<file path="src/rtl/consumer.sv">
// consumer: read-domain agent of the async FIFO. Pops words into a small circular
// prefetch buffer and presents them downstream on a valid/ready stream.
module consumer #(
  parameter int unsigned DATA_WIDTH = 32,
  parameter int unsigned BUF_DEPTH  = 4,
  parameter int unsigned CNT_WIDTH  = 16
) (
  input  logic                  r_clk,
  input  logic                  rrst,
  input  logic                  rd_req,
  input  logic                  f_empty,
  input  logic [DATA_WIDTH-1:0] fifo_rdata,
  output logic                  r_en,
  output logic [DATA_WIDTH-1:0] d_out,
  output logic                  d_valid,
  input  logic                  d_ready,
  output logic                  busy,
  output logic [CNT_WIDTH-1:0]  word_cnt
);

  localparam int unsigned PTR_W = $clog2(BUF_DEPTH);
  localparam int unsigned OCC_W = $clog2(BUF_DEPTH + 1);
  localparam int unsigned SUM_W = OCC_W + 1;

  typedef enum logic [1:0] {IDLE, ACTIVE, DRAIN} state_t;

  state_t                  state, state_nxt;
  logic [DATA_WIDTH-1:0]   buf_mem [BUF_DEPTH];
  logic [PTR_W-1:0]        wr_ptr, rd_ptr, wr_ptr_nxt, rd_ptr_nxt;
  logic [OCC_W-1:0]        count, count_nxt;
  logic                    inflight;
  logic                    hs, land, pending, room;
  logic                    r_en_nxt;
  logic [DATA_WIDTH-1:0]   head, d_out_nxt;

  // Next-state, pointer and output computation
  always_comb begin
    state_nxt  = state;
    hs         = d_valid & d_ready;
    land       = inflight;
    count_nxt  = count + OCC_W'(land) - OCC_W'(hs);
    wr_ptr_nxt = wr_ptr + PTR_W'(land);
    rd_ptr_nxt = rd_ptr + PTR_W'(hs);
    pending    = (count != '0) | inflight | r_en;
    room       = (SUM_W'(count) + SUM_W'(inflight) + SUM_W'(r_en)) < SUM_W'(BUF_DEPTH);
    r_en_nxt   = rd_req & ~f_empty & room;
    // A word landing into a buffer that empties this cycle becomes the head directly
    head       = (land && (count == OCC_W'(hs))) ? fifo_rdata : buf_mem[rd_ptr_nxt];
    d_out_nxt  = (count_nxt != '0) ? head : '0;

    case (state)
      IDLE:    if (rd_req) state_nxt = ACTIVE;
      ACTIVE:  if (!rd_req) state_nxt = pending ? DRAIN : IDLE;
      DRAIN: begin
        if (rd_req)        state_nxt = ACTIVE;
        else if (!pending) state_nxt = IDLE;
      end
      default: state_nxt = IDLE;
    endcase
  end

  always_ff @(posedge r_clk or posedge rrst) begin
    if (rrst) begin
      state    <= IDLE;
      wr_ptr   <= '0;
      rd_ptr   <= '0;
      count    <= '0;
      inflight <= 1'b0;
      r_en     <= 1'b0;
      d_valid  <= 1'b0;
      d_out    <= '0;
      busy     <= 1'b0;
      word_cnt <= '0;
    end else begin
      state    <= state_nxt;
      wr_ptr   <= wr_ptr_nxt;
      rd_ptr   <= rd_ptr_nxt;
      count    <= count_nxt;
      inflight <= r_en;
      r_en     <= r_en_nxt;
      d_valid  <= (count_nxt != '0);
      d_out    <= d_out_nxt;
      busy     <= (state_nxt != IDLE);
      word_cnt <= word_cnt + CNT_WIDTH'(hs);
    end
  end

  // Buffer storage needs no reset; entries are only read while counted valid
  always_ff @(posedge r_clk) begin
    if (inflight) buf_mem[wr_ptr] <= fifo_rdata;
  end

endmodule

</file>
<file path="config.mk">
export PLATFORM = ihp-sg13g2
export DESIGN_NAME = consumer
export DESIGN_NICKNAME = d
export VERILOG_FILES = /design/src/rtl/consumer.sv
export SDC_FILE = /design/constraint.sdc
export NUM_CORES = 1
export LEC_CHECK = 0
export ABC_CLOCK_PERIOD_IN_PS = 2200
export BUFFER_PORTS_ARGS = -buffer_cell sg13g2_buf_1
export CAP_MARGIN = 20
export CORE_MARGIN = 20
export CORE_UTILIZATION = 58
export DETAILED_ROUTE_END_ITERATION = 12
export GPL_ROUTABILITY_DRIVEN = 0
export MAX_ROUTING_LAYER = Metal4
export PLACE_DENSITY = 0.82
export SLEW_MARGIN = 0
export SYNTH_ARGS = -nofsm -noshare
export SYNTH_HDL_FRONTEND = slang
export SYNTH_SLANG_ARGS = --single-unit
export TNS_END_PERCENT = 10
</file>
<file path="constraint.sdc">
create_clock -name r_clk -period 2.2 [get_ports r_clk]
set_clock_uncertainty 0.15 [all_clocks]
set_input_delay 0.44 -clock r_clk [delete_from_list [all_inputs] [get_ports r_clk]]
set_output_delay 0.44 -clock r_clk [all_outputs]
set_load 0.05 [all_outputs]
</file>
==> results of run 1 <==
[per-layer routing]
| layer | wire [um] | vias up |
|---|---|---|
| Metal1 | - | 2528 |
| Metal2 | 13900 | 2253 |
| Metal3 | 10600 | 36 |
| Metal4 | 253 | 0 |
| Metal5 | 0 | - |
[placed cells by master, fill, tap and decap left out, types with 2 or more instances in the layout]
| cell | count |
|---|---|
| inv_1 | 10 |
| nand2b_1 | 2 |
| and2_1 | 33 |
| buf_2 | 14 |
| nor3_1 | 2 |
| xor2_1 | 7 |
| nand2_1 | 10 |
| buf_4 | 2 |
| mux4_1 | 32 |
| nor2_1 | 4 |
| a21o_1 | 32 |
| dfrbpq_1 | 189 |
| a21oi_1 | 3 |
| and3_1 | 2 |
| nand3_1 | 6 |
| buf_1 | 122 |
| xnor2_1 | 18 |
| nand4_1 | 6 |
| mux2_1 | 128 |
| buf_8 | 33 |
| tiehi | 128 |
| buf_16 | 16 |
| o21ai_1 | 4 |
[final cells by class]
cell class,instances,area share [%]
clock buffer,49,8.42
clock inverter,3,0.0914
inverter,8,0.274
multi-input combinational,298,28.4
sequential,189,51.8
tie,128,5.20
timing repair buffer,138,5.83
[registers in the layout, indices dropped and copies added (netlist names)]
signal / count
state: 2
rd_ptr: 2
count: 3
r_en: 1
buf_mem: 128
d_out: 32
wr_ptr: 2
d_valid: 1
busy: 1
word_cnt: 16
inflight: 1
[worst min path at each step]
stage | to | slack [ps]
floorplan | state[0]$_DFF_PP0_ | 120
global placement | inflight$_DFF_PP0_ | 80
detailed placement | inflight$_DFF_PP0_ | 100
CTS | r_en$_DFF_PP0_ | 20
global route | r_en$_DFF_PP0_ | 30
finish | r_en$_DFF_PP0_ | 50
[synthesized netlist by cell type, types with 6 or more instances]
| cell | n | area, um^2 |
|---|---|---|
| a21o_1 | 32 | 406 |
| and2_1 | 33 | 299 |
| buf_1 | 12 | 87.1 |
| buf_2 | 12 | 109 |
| buf_8 | 8 | 189 |
| dfrbpq_1 | 189 | 9260 |
| inv_1 | 7 | 38.1 |
| mux2_1 | 128 | 2320 |
| mux4_1 | 32 | 1220 |
| nand2_1 | 10 | 72.6 |
| nand3_1 | 6 | 54.4 |
| nand4_1 | 6 | 65.3 |
| xnor2_1 | 18 | 261 |
| xor2_1 | 7 | 102 |
[stage by stage]
stage	setup slack [ps]	area [um^2]	hold slack (ps)	power [W]
after global routing	301	17900	25.6	0.0152
after floorplan	332	15700	122	0.0106
final	433	17900	45.5	0.0146
after global placement	323	16400	75.5	0.0113
after CTS	421	17900	23.2	0.0147
after detailed placement	241	16400	98.1	0.0114
[cells by family after synthesis]
group,synth area share [%]
flops,62.6
mux,23.9
simple gates,4.65
buf+inv,3.13
compound gates,3.25
xor+xnor,2.45
other cells,0.0490
[power by group]
part	switching, W	total, W	internal, W
combinational	0.00176	0.00395	0.00219
clock	0.00104	0.00320	0.00216
sequential	0.000548	0.00746	0.00691
total	0.00335	0.0146	0.0113
==> Flow_metrics.wiki, run 1 <==
{| class="wikitable"
! Metric !! Value
|-
| Unrepaired setup endpoints after global routing || false
|-
| Deepest clock path buffer count || 3
|-
| Number of hold-slack violations in the final timing report || 0
|-
| Number of vias per cell after detailed routing || 5.92
|-
| Combined area of the multi-input logic cells || 0.00507 mm^2
|-
| CTS sink cnt || 189
|-
| Layout Nets || 849
|-
| CTS root buffer || buf_8
|-
| Maximum fanout encountered on the critical timing path || 8
|-
| Power per cell area || 817 mW/mm^2
|-
| I/O pin cnt || 88
|-
| Upper clock frequency limit || 0.566 GHz
|-
| Status || complete, but fails checks
|-
| Number of violations reported at the end of detailed-routing iteration 0 || 230
|-
| Via Count || 4,817
|-
| Worst min path class || in2reg
|-
| Final cycle utilization of the critical path || 80.3%
|-
| Number of clock buffers inserted by TritonCTS || 49
|-
| Total length of routed wires || 24,800 um
|-
| Reg2Reg Launch Point || inflight$_DFF_PP0_
|-
| Logic depth of the worst path, buffers included || 5
|-
| Critical path buffers and inverters || 3
|-
| Number of placed cells counting well taps || 761
|-
| Most frequent cell on the critical path || buf_1
|-
| Fill cell total of the finished layout || 944
|-
| Seq. cell area || 0.00926 mm^2
|-
| Post-cts gate resize count || 0
|-
| Drc violations || 0
|-
| Data required time at the worst endpoint || 2300 ps
|-
| Critical path origin || inflight$_DFF_PP0_
|-
| Final setup violating endpoints || 0
|-
| Most common flop cell mapped by yosys || dfrbpq_1
|-
| Area enclosed by the die boundary || 0.0399 mm^2
|-
| Average wire per standard cell || 30.5 um
|-
| Family of cells with the greatest summed delay on the critical path || buffers and inverters
|-
| Startpoint class of the critical path || register
|-
| Data arrival time of the critical path || 1870 ps
|-
| Type of the worst setup path || reg2reg
|-
| Unique cell type count in the Yosys netlist || 32
|-
| Die width || 200 um
|-
| Flop2flop setup slack || 430 ps
|-
| Layout Utilization || 72.4%
|-
| TritonCTS clock tree || built
|-
| Worst voltage drop across the vdd grid || 12.2 mV
|-
| Metal2 global-route usage || 22.5%
|-
| Number of H-tree levels || 5
|-
| Metal3 routing resource usage after global routing || 12.9%
|-
| Synthesized flop and latch total || 189
|-
| Global-route wire length before repair || 39,000 um
|-
| Hold-critical path depth || 2
|-
| Clock period minus worst slack || 1770 ps
|-
| Sequential element share of the synthesized area || 62.6%
|-
| Detailed-router iteration count before antenna repair || 4
|-
| Effective utilization at floorplan || 59.9%
|-
| Count of non-filler cells in the finished layout || 813
|-
| Cell with the biggest individual delay on the critical path || nand3b_1
|-
| Reg-to-reg endpoint || buf_mem[2][21]$_DFFE_PP_
|-
| Hold-fix buffers, CTS || 0
|-
| Max-slew violation total from the final report || 0
|-
| Fraction of final layout cells sized beyond drive strength 1 || 8.61%
|-
| Standby leakage power || 573 nW
|-
| Maximum Capacitance Violations || 0
|-
| Kind of capture point of the worst setup path || register
|-
| Metal4 Track Usage GR || 0%
|-
| Number of cells produced by synthesis || 530
|-
| Number of inserted diodes || 0
|-
| Overall track demand over capacity in global routing || 11.9%
|-
| Placeable core region || 0.0247 mm^2
|-
| Max stage delay on crit path || 470 ps
|-
| Final antenna-violating net count || 0
|-
| Startpoint of the worst hold path || f_empty
|-
| Failing checks || fanout limit
|-
| CP cell instances || buf_1 > nand3b_1 > buf_2 > buf_1 > mux2_1
|-
| Relative slew slack || 76.9%
|-
| Vias in the first global route || 5,410
|-
| Post-CTS setup buffer count || 0
|-
| Die Height || 200 um
|-
| GRT Residual Overflow || 0
|-
| Setup crit end || buf_mem[2][21]$_DFFE_PP_
|-
| Worst reg-to-reg path cell count || 5
|-
| Worst Tran Pin Value || 580 ps
|-
| DP Wirelength || 17,900 um
|-
| Count of warnings emitted by yosys || 1
|-
| Rows || 41
|-
| Tap cell instance count || 0
|-
| Post-Syn Area || 0.0148 mm^2
|-
| Worst-Skew Late Latency || 370 ps
|-
| Quantity of I/O buffers inserted on ports || 87
|-
| GRT Max-Usage Layer || Metal2
|-
| Number of max-fanout violations in the final report || 1
|-
| Clock slew at the register clock pins of the worst setup and hold paths || 30 ps
|-
| Final total negative setup slack || 0 ps
|-
| Largest net degree at the start of global routing || 17
|-
| Number of antenna violations at the first check in global routing || 0
|-
| Post-synthesis to final-layout area growth || 20.7%
|-
| Average size of a mapped cell || 27.9 um^2
|}
(Power assumes the default switching activity.)
==> run 2, diff against run 1 <==
--- a/config.mk
+++ b/config.mk
@@ -5,7 +5,8 @@
 export SDC_FILE = /design/constraint.sdc
 export NUM_CORES = 1
 export LEC_CHECK = 0
-export ABC_CLOCK_PERIOD_IN_PS = 2200
+export ABC_AREA = 1
+export ABC_CLOCK_PERIOD_IN_PS = 1810
 export BUFFER_PORTS_ARGS = -buffer_cell sg13g2_buf_1
 export CAP_MARGIN = 20
 export CORE_MARGIN = 20
==> constraint.sdc (replaced) <==
create_clock -name r_clk -period 1.81 [get_ports r_clk]
set_clock_uncertainty 0.15 [all_clocks]
set_input_delay 0.362 -clock r_clk [delete_from_list [all_inputs] [get_ports r_clk]]
set_output_delay 0.362 -clock r_clk [all_outputs]
set_load 0.05 [all_outputs]
==> run 2 against run 1 <==
The run still ends with fanout limit unresolved. Register-to-register slack worse by 260 ps. First-iteration DRC count up 95%. Total power up 22%. Utilization up 1.2 points. Non-clock buffer count up 74. Synthesized cell count up 73%. Combinational power up 22%. Clock power up 22%. Worst setup slack worse by 260 ps. Cell count up 53%. Cell area up 5.4%. Largest power group unchanged. Wire length up 13%. Largest cell class unchanged.
==> Flow_metrics.wiki, run 2 <==
{| class="wikitable"
! Metric !! Value
|-
| Effective utilization at floorplan || 59.2% (-0.76 points)
|-
| Number of H-tree levels || 5 (unchanged)
|-
| Most common cell after layout, fill and taps aside || o21ai_1
|-
| Deepest clock path buffer count || 3 (unchanged)
|-
| Max-slew violation total from the final report || 0 (unchanged)
|-
| Number of violations reported at the end of detailed-routing iteration 0 || 448 (+95%)
|-
| Post-Syn Area || 0.0152 mm^2 (+2.4%)
|-
| Hold Crit Endpoint || r_en$_DFF_PP0_
|-
| Fill cell total of the finished layout || 1,127 (+19%)
|-
| Final setup violating endpoints || 0 (unchanged)
|-
| Count of warnings emitted by yosys || 1 (unchanged)
|-
| Overall track demand over capacity in global routing || 12.9% (+0.98 points)
|-
| GRT Residual Overflow || 0 (unchanged)
|-
| Worst-Skew Late Latency || 370 ps (about the same)
|-
| Status || complete, but fails checks
|-
| Area enclosed by the die boundary || 0.0407 mm^2 (+1.9%)
|-
| Synthesized flop and latch total || 189 (unchanged)
|-
| Placeable core region || 0.0256 mm^2 (+3.7%)
|-
| Number of clock buffers inserted by TritonCTS || 49 (unchanged)
|-
| Data required time at the worst endpoint || 1900 ps (-400 ps)
|-
| Number of cells produced by synthesis || 917 (+73%)
|-
| Final cycle utilization of the critical path || 90.5% (+10 points)
|-
| Reg-to-reg endpoint || d_out[31]$_DFF_PP0_
|-
| CTS sink cnt || 189 (unchanged)
|-
| Reg2Reg Launch Point || d_valid$_DFF_PP0_
|-
| Type of the worst setup path || reg2reg
|-
| Via Count || 6,905 (+43%)
|-
| Least setup slack across all paths after layout || 172 ps (-261 ps)
|-
| Most common flop cell mapped by yosys || dfrbpq_1
|-
| Vias in the first global route || 7,038 (+30%)
|-
| Fraction of final layout cells sized beyond drive strength 1 || 7.22% (-1.4 points)
|-
| CTS root buffer || buf_8
|-
| Upper clock frequency limit || 0.611 GHz (+7.9%)
|-
| Cell with the biggest individual delay on the critical path || dfrbpq_1
|-
| Most area-hungry cell type in the Yosys netlist || dfrbpq_1
|-
| Sequential element share of the synthesized area || 61.1% (-1.4 points)
|-
| Average size of a mapped cell || 16.5 um^2 (-41%)
|-
| Detailed-router iteration count before antenna repair || 4 (unchanged)
|-
| Worst Hold Slack || 60.3 ps (+14.7 ps)
|-
| Total power of the final layout || 0.0179 W (+22%)
|-
| Post-synthesis to final-layout area growth || 24.3%
|-
| Die width || 202 um (+0.94%)
|-
| Layout Utilization || 73.6% (+1.2 points)
|-
| Clock slew at the register clock pins of the worst setup and hold paths || 30 ps (about the same)
|-
| Rows || 42 (+2.4%)
|-
| Setup slack at placement || -92.1 ps (-333 ps)
|-
| Failing checks || fanout limit
|-
| Worst Tran Pin Value || 341 ps (-239 ps)
|-
| Maximum fanout encountered on the critical timing path || 8 (unchanged)
|-
| Largest net degree at the start of global routing || 17 (unchanged)
|-
| Worst min path class || in2reg
|-
| Post-CTS setup buffer count || 0 (unchanged)
|-
| Max stage delay on crit path || 190 ps (-280 ps)
|-
| Number of antenna violations at the first check in global routing || 0 (unchanged)
|-
| Maximum Capacitance Violations || 0 (unchanged)
|-
| Largest reg by FF count || buf_mem
|-
| Global-route wire length before repair || 45,200 um (+16%)
|-
| Worst reg-to-reg path cell count || 10 (+5)
|-
| Tap cell instance count || 0 (unchanged)
|-
| Number of vias per cell after detailed routing || 5.54 (-6.5%)
|-
| Cell with the most instances after synthesis || o21ai_1
|-
| CP cell instances || nand2_1 > buf_1 > nor2_1 > xor2_1 > buf_2 > buf_1 > o21ai_1 > o21ai_1 > a21oi_1 > nor2_1
|-
| Total length of routed wires || 28,100 um (+13%)
|-
| Number of max-fanout violations in the final report || 1 (unchanged)
|-
| Data arrival time of the critical path || 1730 ps (-140 ps)
|-
| Relative slew slack || 86.4% (+9.5 points)
|-
| Hold-critical path depth || 3 (+1)
|-
| Average wire per standard cell || 22.5 um (-26%)
|-
| Quantity of I/O buffers inserted on ports || 87 (unchanged)
|-
| Startpoint of the worst hold path || rd_req
|-
| Startpoint class of the critical path || register
|-
| Kind of capture point of the worst setup path || register
|-
| Most common library cells after synthesis || o21ai_1, dfrbpq_1, nand2_1
|-
| Max reg flops || 128 (unchanged)
|-
| Top cells by area in the synthesized netlist || dfrbpq_1, o21ai_1, nand2_1
|-
| Worst voltage drop across the vdd grid || 16.4 mV (+35%)
|-
| Yosys top cell area share || 61.1% (-1.4 points)
|-
| Drc violations || 0 (unchanged)
|-
| Clock period minus worst slack || 1640 ps (-129 ps)
|-
| Final antenna-violating net count || 0 (unchanged)
|-
| Unrepaired setup endpoints after global routing || false
|-
| Number of inserted diodes || 0 (unchanged)
|-
| Die Height || 202 um (+0.94%)
|-
| Top flop regs || buf_mem: 128 flops, d_out: 32 flops, word_cnt: 16 flops
|-
| I/O pin cnt || 88 (unchanged)
|-
| Standby leakage power || 554 nW (-3.4%)
|-
| TritonCTS clock tree || built
|-
| Most used cells in the layout excluding fill and tap cells || o21ai_1, dfrbpq_1, buf_1, nand2_1, tiehi
|-
| Number of hold-slack violations in the final timing report || 0 (unchanged)
|-
| Layout Nets || 1,282 (+51%)
|-
| Flop2flop setup slack || 170 ps (-260 ps)
|-
| Power per cell area || 948 mW/mm^2 (+16%)
|-
| DP Wirelength || 20,500 um (+14%)
|-
| Unique cell type count in the Yosys netlist || 19 (-41%)
|}
## run 2: cell count changes in the layout (fill, tap and decap cells not counted), sizes merged, moves of 6 or more
| cell | before | now |
|---|---|---|
| mux4 | 32 | 0 |
| xnor2 | 18 | 9 |
| a21o | 32 | 0 |
| buf | 187 | 260 |
| nor2 | 5 | 102 |
| nor2b | 0 | 6 |
| mux2 | 128 | 0 |
| and2 | 34 | 0 |
| a21oi | 3 | 69 |
| nand2 | 10 | 142 |
| o21ai | 4 | 229 |
| inv | 11 | 84 |
## run 2: worst max path at each step
stage | from | endpoint | slack (ps) | cells past startpoint
floorplan | word_cnt[0]$_DFF_PP0_ | word_cnt[15]$_DFF_PP0_ | -60 | 9
global placement | d_ready | d_out[19]$_DFF_PP0_ | -50 | 12
detailed placement | d_ready | d_out[17]$_DFF_PP0_ | -90 | 11
CTS | d_valid$_DFF_PP0_ | d_out[17]$_DFF_PP0_ | 130 | 10
global route | d_valid$_DFF_PP0_ | d_out[24]$_DFF_PP0_ | 20 | 10
finish | d_valid$_DFF_PP0_ | d_out[31]$_DFF_PP0_ | 170 | 10
## run 2: what timing repair did
| action | 4_1_cts | 5_1_grt |
|---|---|---|
| endpoints found under the hold margin | 1 | 0 |
| hold buffers | 1 | 0 |
| setup endpoints to repair | 0 | 6 |
| gates resized for setup | 0 | 1 |
## run 2: cells by family after synthesis
kind of cell / after synthesis / synth area share, %
flops: 189 / 61.1
simple gates: 266 / 13.2
xor+xnor: 19 / 1.82
other cells: 1 / 0.0479
compound gates: 299 / 17.9
buf+inv: 143 / 5.88
## run 2: cell type report
class                      instances  area, um^2  area share [%]
clock buffer                      49        1500            7.98
clock inverter                     3        16.3          0.0867
inverter                          81         441            2.34
multi-input combinational        584        5000            26.6
sequential                       189        9260            49.1
tie                              128         929            4.93
timing repair buffer             212        1690            8.97
## run 2: report_power, final
| group | internal (W) | switching (W) | total, W |
|---|---|---|---|
| sequential | 0.00845 | 0.000651 | 0.00911 |
| clock | 0.00263 | 0.00129 | 0.00392 |
| combinational | 0.00167 | 0.00316 | 0.00483 |
## run 2: through the flow
stage	cells	setup TNS (ps)	instance area (um^2)
detailed placement	1193	-1340	17300
finish	1246	0	18800
floorplan	1044	-123	16100
CTS	1246	0	18800
global route	1246	0	18800
global placement	1193	-209	17300
## run 2: metal layers
metal   routed length, um  global-route usage, %
Metal3              12000                   14.2
Metal4               1020                  0.205
Metal2              15000                   23.8
Metal5                  0                      -
## run 2: critical path: cells and delay by family (launching register included)
family / cells / cell delay (ps)
simple gates: 3 / 280
buf+inv: 3 / 440
compound gates: 3 / 300
xor+xnor: 1 / 140
flops: 1 / 190
==> run 3, diff against run 2 <==
--- a/config.mk
+++ b/config.mk
@@ -13,7 +13,6 @@
 export CORE_UTILIZATION = 58
 export DETAILED_ROUTE_END_ITERATION = 12
 export GPL_ROUTABILITY_DRIVEN = 0
-export MAX_ROUTING_LAYER = Metal4
 export PLACE_DENSITY = 0.82
 export SLEW_MARGIN = 0
 export SYNTH_ARGS = -nofsm -noshare
==> run 3 against run 2 <==
The run still ends with fanout limit unresolved. Worst setup slack got worse by 1.6 ps. Via count about the same. Die area unchanged. Critical endpoint unchanged.
==> Flow_metrics.wiki, run 3 (synthesis gave the netlist of run 2 again) <==
{| class="wikitable"
! Metric !! Value
|-
| Maximum Capacitance Violations || 0 (unchanged)
|-
| Final total negative setup slack || 0 ps (unchanged)
|-
| Type of the worst setup path || reg2reg
|-
| Number of hold-slack violations in the final timing report || 0 (unchanged)
|-
| Metal4 Track Usage GR || 0.205% (unchanged)
|-
| Overall track demand over capacity in global routing || 9.26% (-3.6 points)
|-
| Flop2flop setup slack || 170 ps (about the same)
|-
| Via Count || 6,910 (+0.072%)
|-
| Number of violations reported at the end of detailed-routing iteration 0 || 402 (-10%)
|-
| Setup crit end || d_out[31]$_DFF_PP0_
|-
| Die width || 202 um (unchanged)
|-
| DP Wirelength || 20,500 um (unchanged)
|-
| Worst min path class || in2reg
|-
| Data required time at the worst endpoint || 1900 ps (about the same)
|-
| Deepest clock path buffer count || 3 (unchanged)
|-
| GRT Max-Usage Layer || Metal2
|-
| Reg-to-reg endpoint || d_out[31]$_DFF_PP0_
|-
| Fill cell total of the finished layout || 1,127 (unchanged)
|-
| Number of clock buffers inserted by TritonCTS || 49 (unchanged)
|-
| Placeable core region || 0.0256 mm^2 (unchanged)
|-
| Global-route wire length before repair || 45,000 um (-0.45%)
|-
| Vias in the first global route || 7,009 (-0.41%)
|-
| Most common cell after layout, fill and taps aside || o21ai_1
|-
| Number of vias per cell after detailed routing || 5.55 (about the same)
|-
| Setup slack at placement || -92.1 ps (unchanged)
|-
| Reg2Reg Launch Point || d_valid$_DFF_PP0_
|-
| Final cycle utilization of the critical path || 90.6% (about the same)
|-
| Rows || 42 (unchanged)
|-
| Max reg flops || 128 (unchanged)
|-
| GRT Residual Overflow || 0 (unchanged)
|-
| Data arrival time of the critical path || 1730 ps (about the same)
|-
| Total length of routed wires || 28,000 um (-0.26%)
|-
| Number of H-tree levels || 5 (unchanged)
|-
| Worst Tran Pin Value || 335 ps (-5.93 ps)
|-
| Clock period minus worst slack || 1640 ps (+1.55 ps)
|-
| TritonCTS clock tree || built
|-
| Combined area of the multi-input logic cells || 0.00500 mm^2 (unchanged)
|-
| Layout Nets || 1,282 (unchanged)
|-
| Average wire per standard cell || 22.5 um (-0.26%)
|-
| Drc violations || 0 (unchanged)
|-
| Relative slew slack || 86.6% (+0.24 points)
|-
| Power per cell area || 947 mW/mm^2 (about the same)
|-
| Standby leakage power || 554 nW (unchanged)
|-
| Number of inserted diodes || 0 (unchanged)
|-
| Die Height || 202 um (unchanged)
|-
| Unrepaired setup endpoints after global routing || false
|-
| Fraction of final layout cells sized beyond drive strength 1 || 7.22% (unchanged)
|-
| Total non-filler cell area in the finished layout || 0.0188 mm^2 (unchanged)
|-
| Metal2 global-route usage || 23.7% (-0.076 points)
|-
| Worst reg-to-reg path cell count || 10 (unchanged)
|-
| Final antenna-violating net count || 0 (unchanged)
|-
| Post-synthesis to final-layout area growth || 24.3% (unchanged)
|-
| Worst voltage drop across the vdd grid || 16.4 mV (about the same)
|-
| Kind of capture point of the worst setup path || register
|-
| Area enclosed by the die boundary || 0.0407 mm^2 (unchanged)
|-
| Total power of the final layout || 0.0179 W (about the same)
|-
| Effective utilization at floorplan || 59.2% (unchanged)
|-
| Clock slew at the register clock pins of the worst setup and hold paths || 30 ps (about the same)
|-
| Number of antenna violations at the first check in global routing || 0 (unchanged)
|-
| Least setup slack across all paths after layout || 171 ps (-1.55 ps)
|-
| Largest net degree at the start of global routing || 17 (unchanged)
|-
| Detailed-router iteration count before antenna repair || 5 (+1)
|-
| CTS sink cnt || 189 (unchanged)
|-
| Worst-Skew Late Latency || 370 ps (about the same)
|-
| Tap cell instance count || 0 (unchanged)
|-
| Metal3 routing resource usage after global routing || 14.2% (about the same)
|-
| Status || complete, but fails checks
|-
| Number of max-fanout violations in the final report || 1 (unchanged)
|-
| Failing checks || fanout limit
|-
| Upper clock frequency limit || 0.610 GHz (about the same)
|-
| Startpoint class of the critical path || register
|-
| I/O pin cnt || 88 (unchanged)
|-
| Seq. cell area || 0.00926 mm^2 (unchanged)
|-
| Max-slew violation total from the final report || 0 (unchanged)
|-
| Top flop regs || buf_mem: 128 flops, d_out: 32 flops, word_cnt: 16 flops
|-
| Critical path origin || d_valid$_DFF_PP0_
|-
| Most used cells in the layout excluding fill and tap cells || o21ai_1, dfrbpq_1, buf_1, nand2_1, tiehi
|-
| Placed instance area || 0.0173 mm^2 (unchanged)
|-
| Largest reg by FF count || buf_mem
|-
| Quantity of I/O buffers inserted on ports || 87 (unchanged)
|-
| Maximum fanout encountered on the critical timing path || 8 (unchanged)
|-
| CTS root buffer || buf_8
|-
| Final setup violating endpoints || 0 (unchanged)
|}
run 3: cell counts in the layout (fill, tap and decap cells not counted):
Identical to the previous run, type by type.
run 3: worst min-delay path by stage:
stage	start	endpoint	slack, ps	cells after the start
after floorplan	count[2]$_DFF_PP0_	r_en$_DFF_PP0_	110	1
after global placement	r_en$_DFF_PP0_	inflight$_DFF_PP0_	90	0
after detailed placement	r_en$_DFF_PP0_	inflight$_DFF_PP0_	100	0
after CTS	rd_req	state[0]$_DFF_PP0_	40	3
after global routing	rd_req	r_en$_DFF_PP0_	40	3
final	rd_req	state[0]$_DFF_PP0_	60	3
run 3: worst max-delay path: stages (launching register included):
cell,delay (ps)
dfrbpq_1,190
nand2_1,130
buf_1,110
nor2_1,80
xor2_1,150
buf_2,140
buf_1,190
o21ai_1,110
o21ai_1,110
a21oi_1,80
nor2_1,70
run 3: where the power goes:
part           switching [W]  total (W)  internal [W]
clock                0.00130    0.00392       0.00263
sequential          0.000648    0.00910       0.00845
combinational        0.00315    0.00483       0.00167
run 3: what timing repair did:
item,CTS,global route
hold buffers,1,0
setup endpoints to repair,0,6
setup buffers,0,0
gates resized for setup,0,1
endpoints found under the hold margin,1,0
run 3: layout make-up:
cell class | count | share of cell area (%)
Sequential cell | 189 | 49.1
Clock inverter | 3 | 0.0867
Multi-Input combinational cell | 584 | 26.6
Inverter | 81 | 2.34
Tie cell | 128 | 4.93
Timing Repair Buffer | 212 | 8.97
Clock buffer | 49 | 7.98
run 3: metrics by stage:
stage                     hold slack [ps]  cells  utilization [%]
after CTS                            38.8   1246             73.6
final                                59.7   1246             73.6
after floorplan                       111   1044                -
after detailed placement             98.8   1193             67.6
after global routing                 42.7   1246             73.6
after global placement               87.6   1193             67.6
run 3: metal layers:
layer   vias to the layer above  wire (um)  part of all wire [%]
Metal1                     3671          -                     -
Metal2                     3061      14900                    53
Metal4                        5       1100                   3.9
Metal5                        -         31                  0.11
Metal3                      173      12000                    43
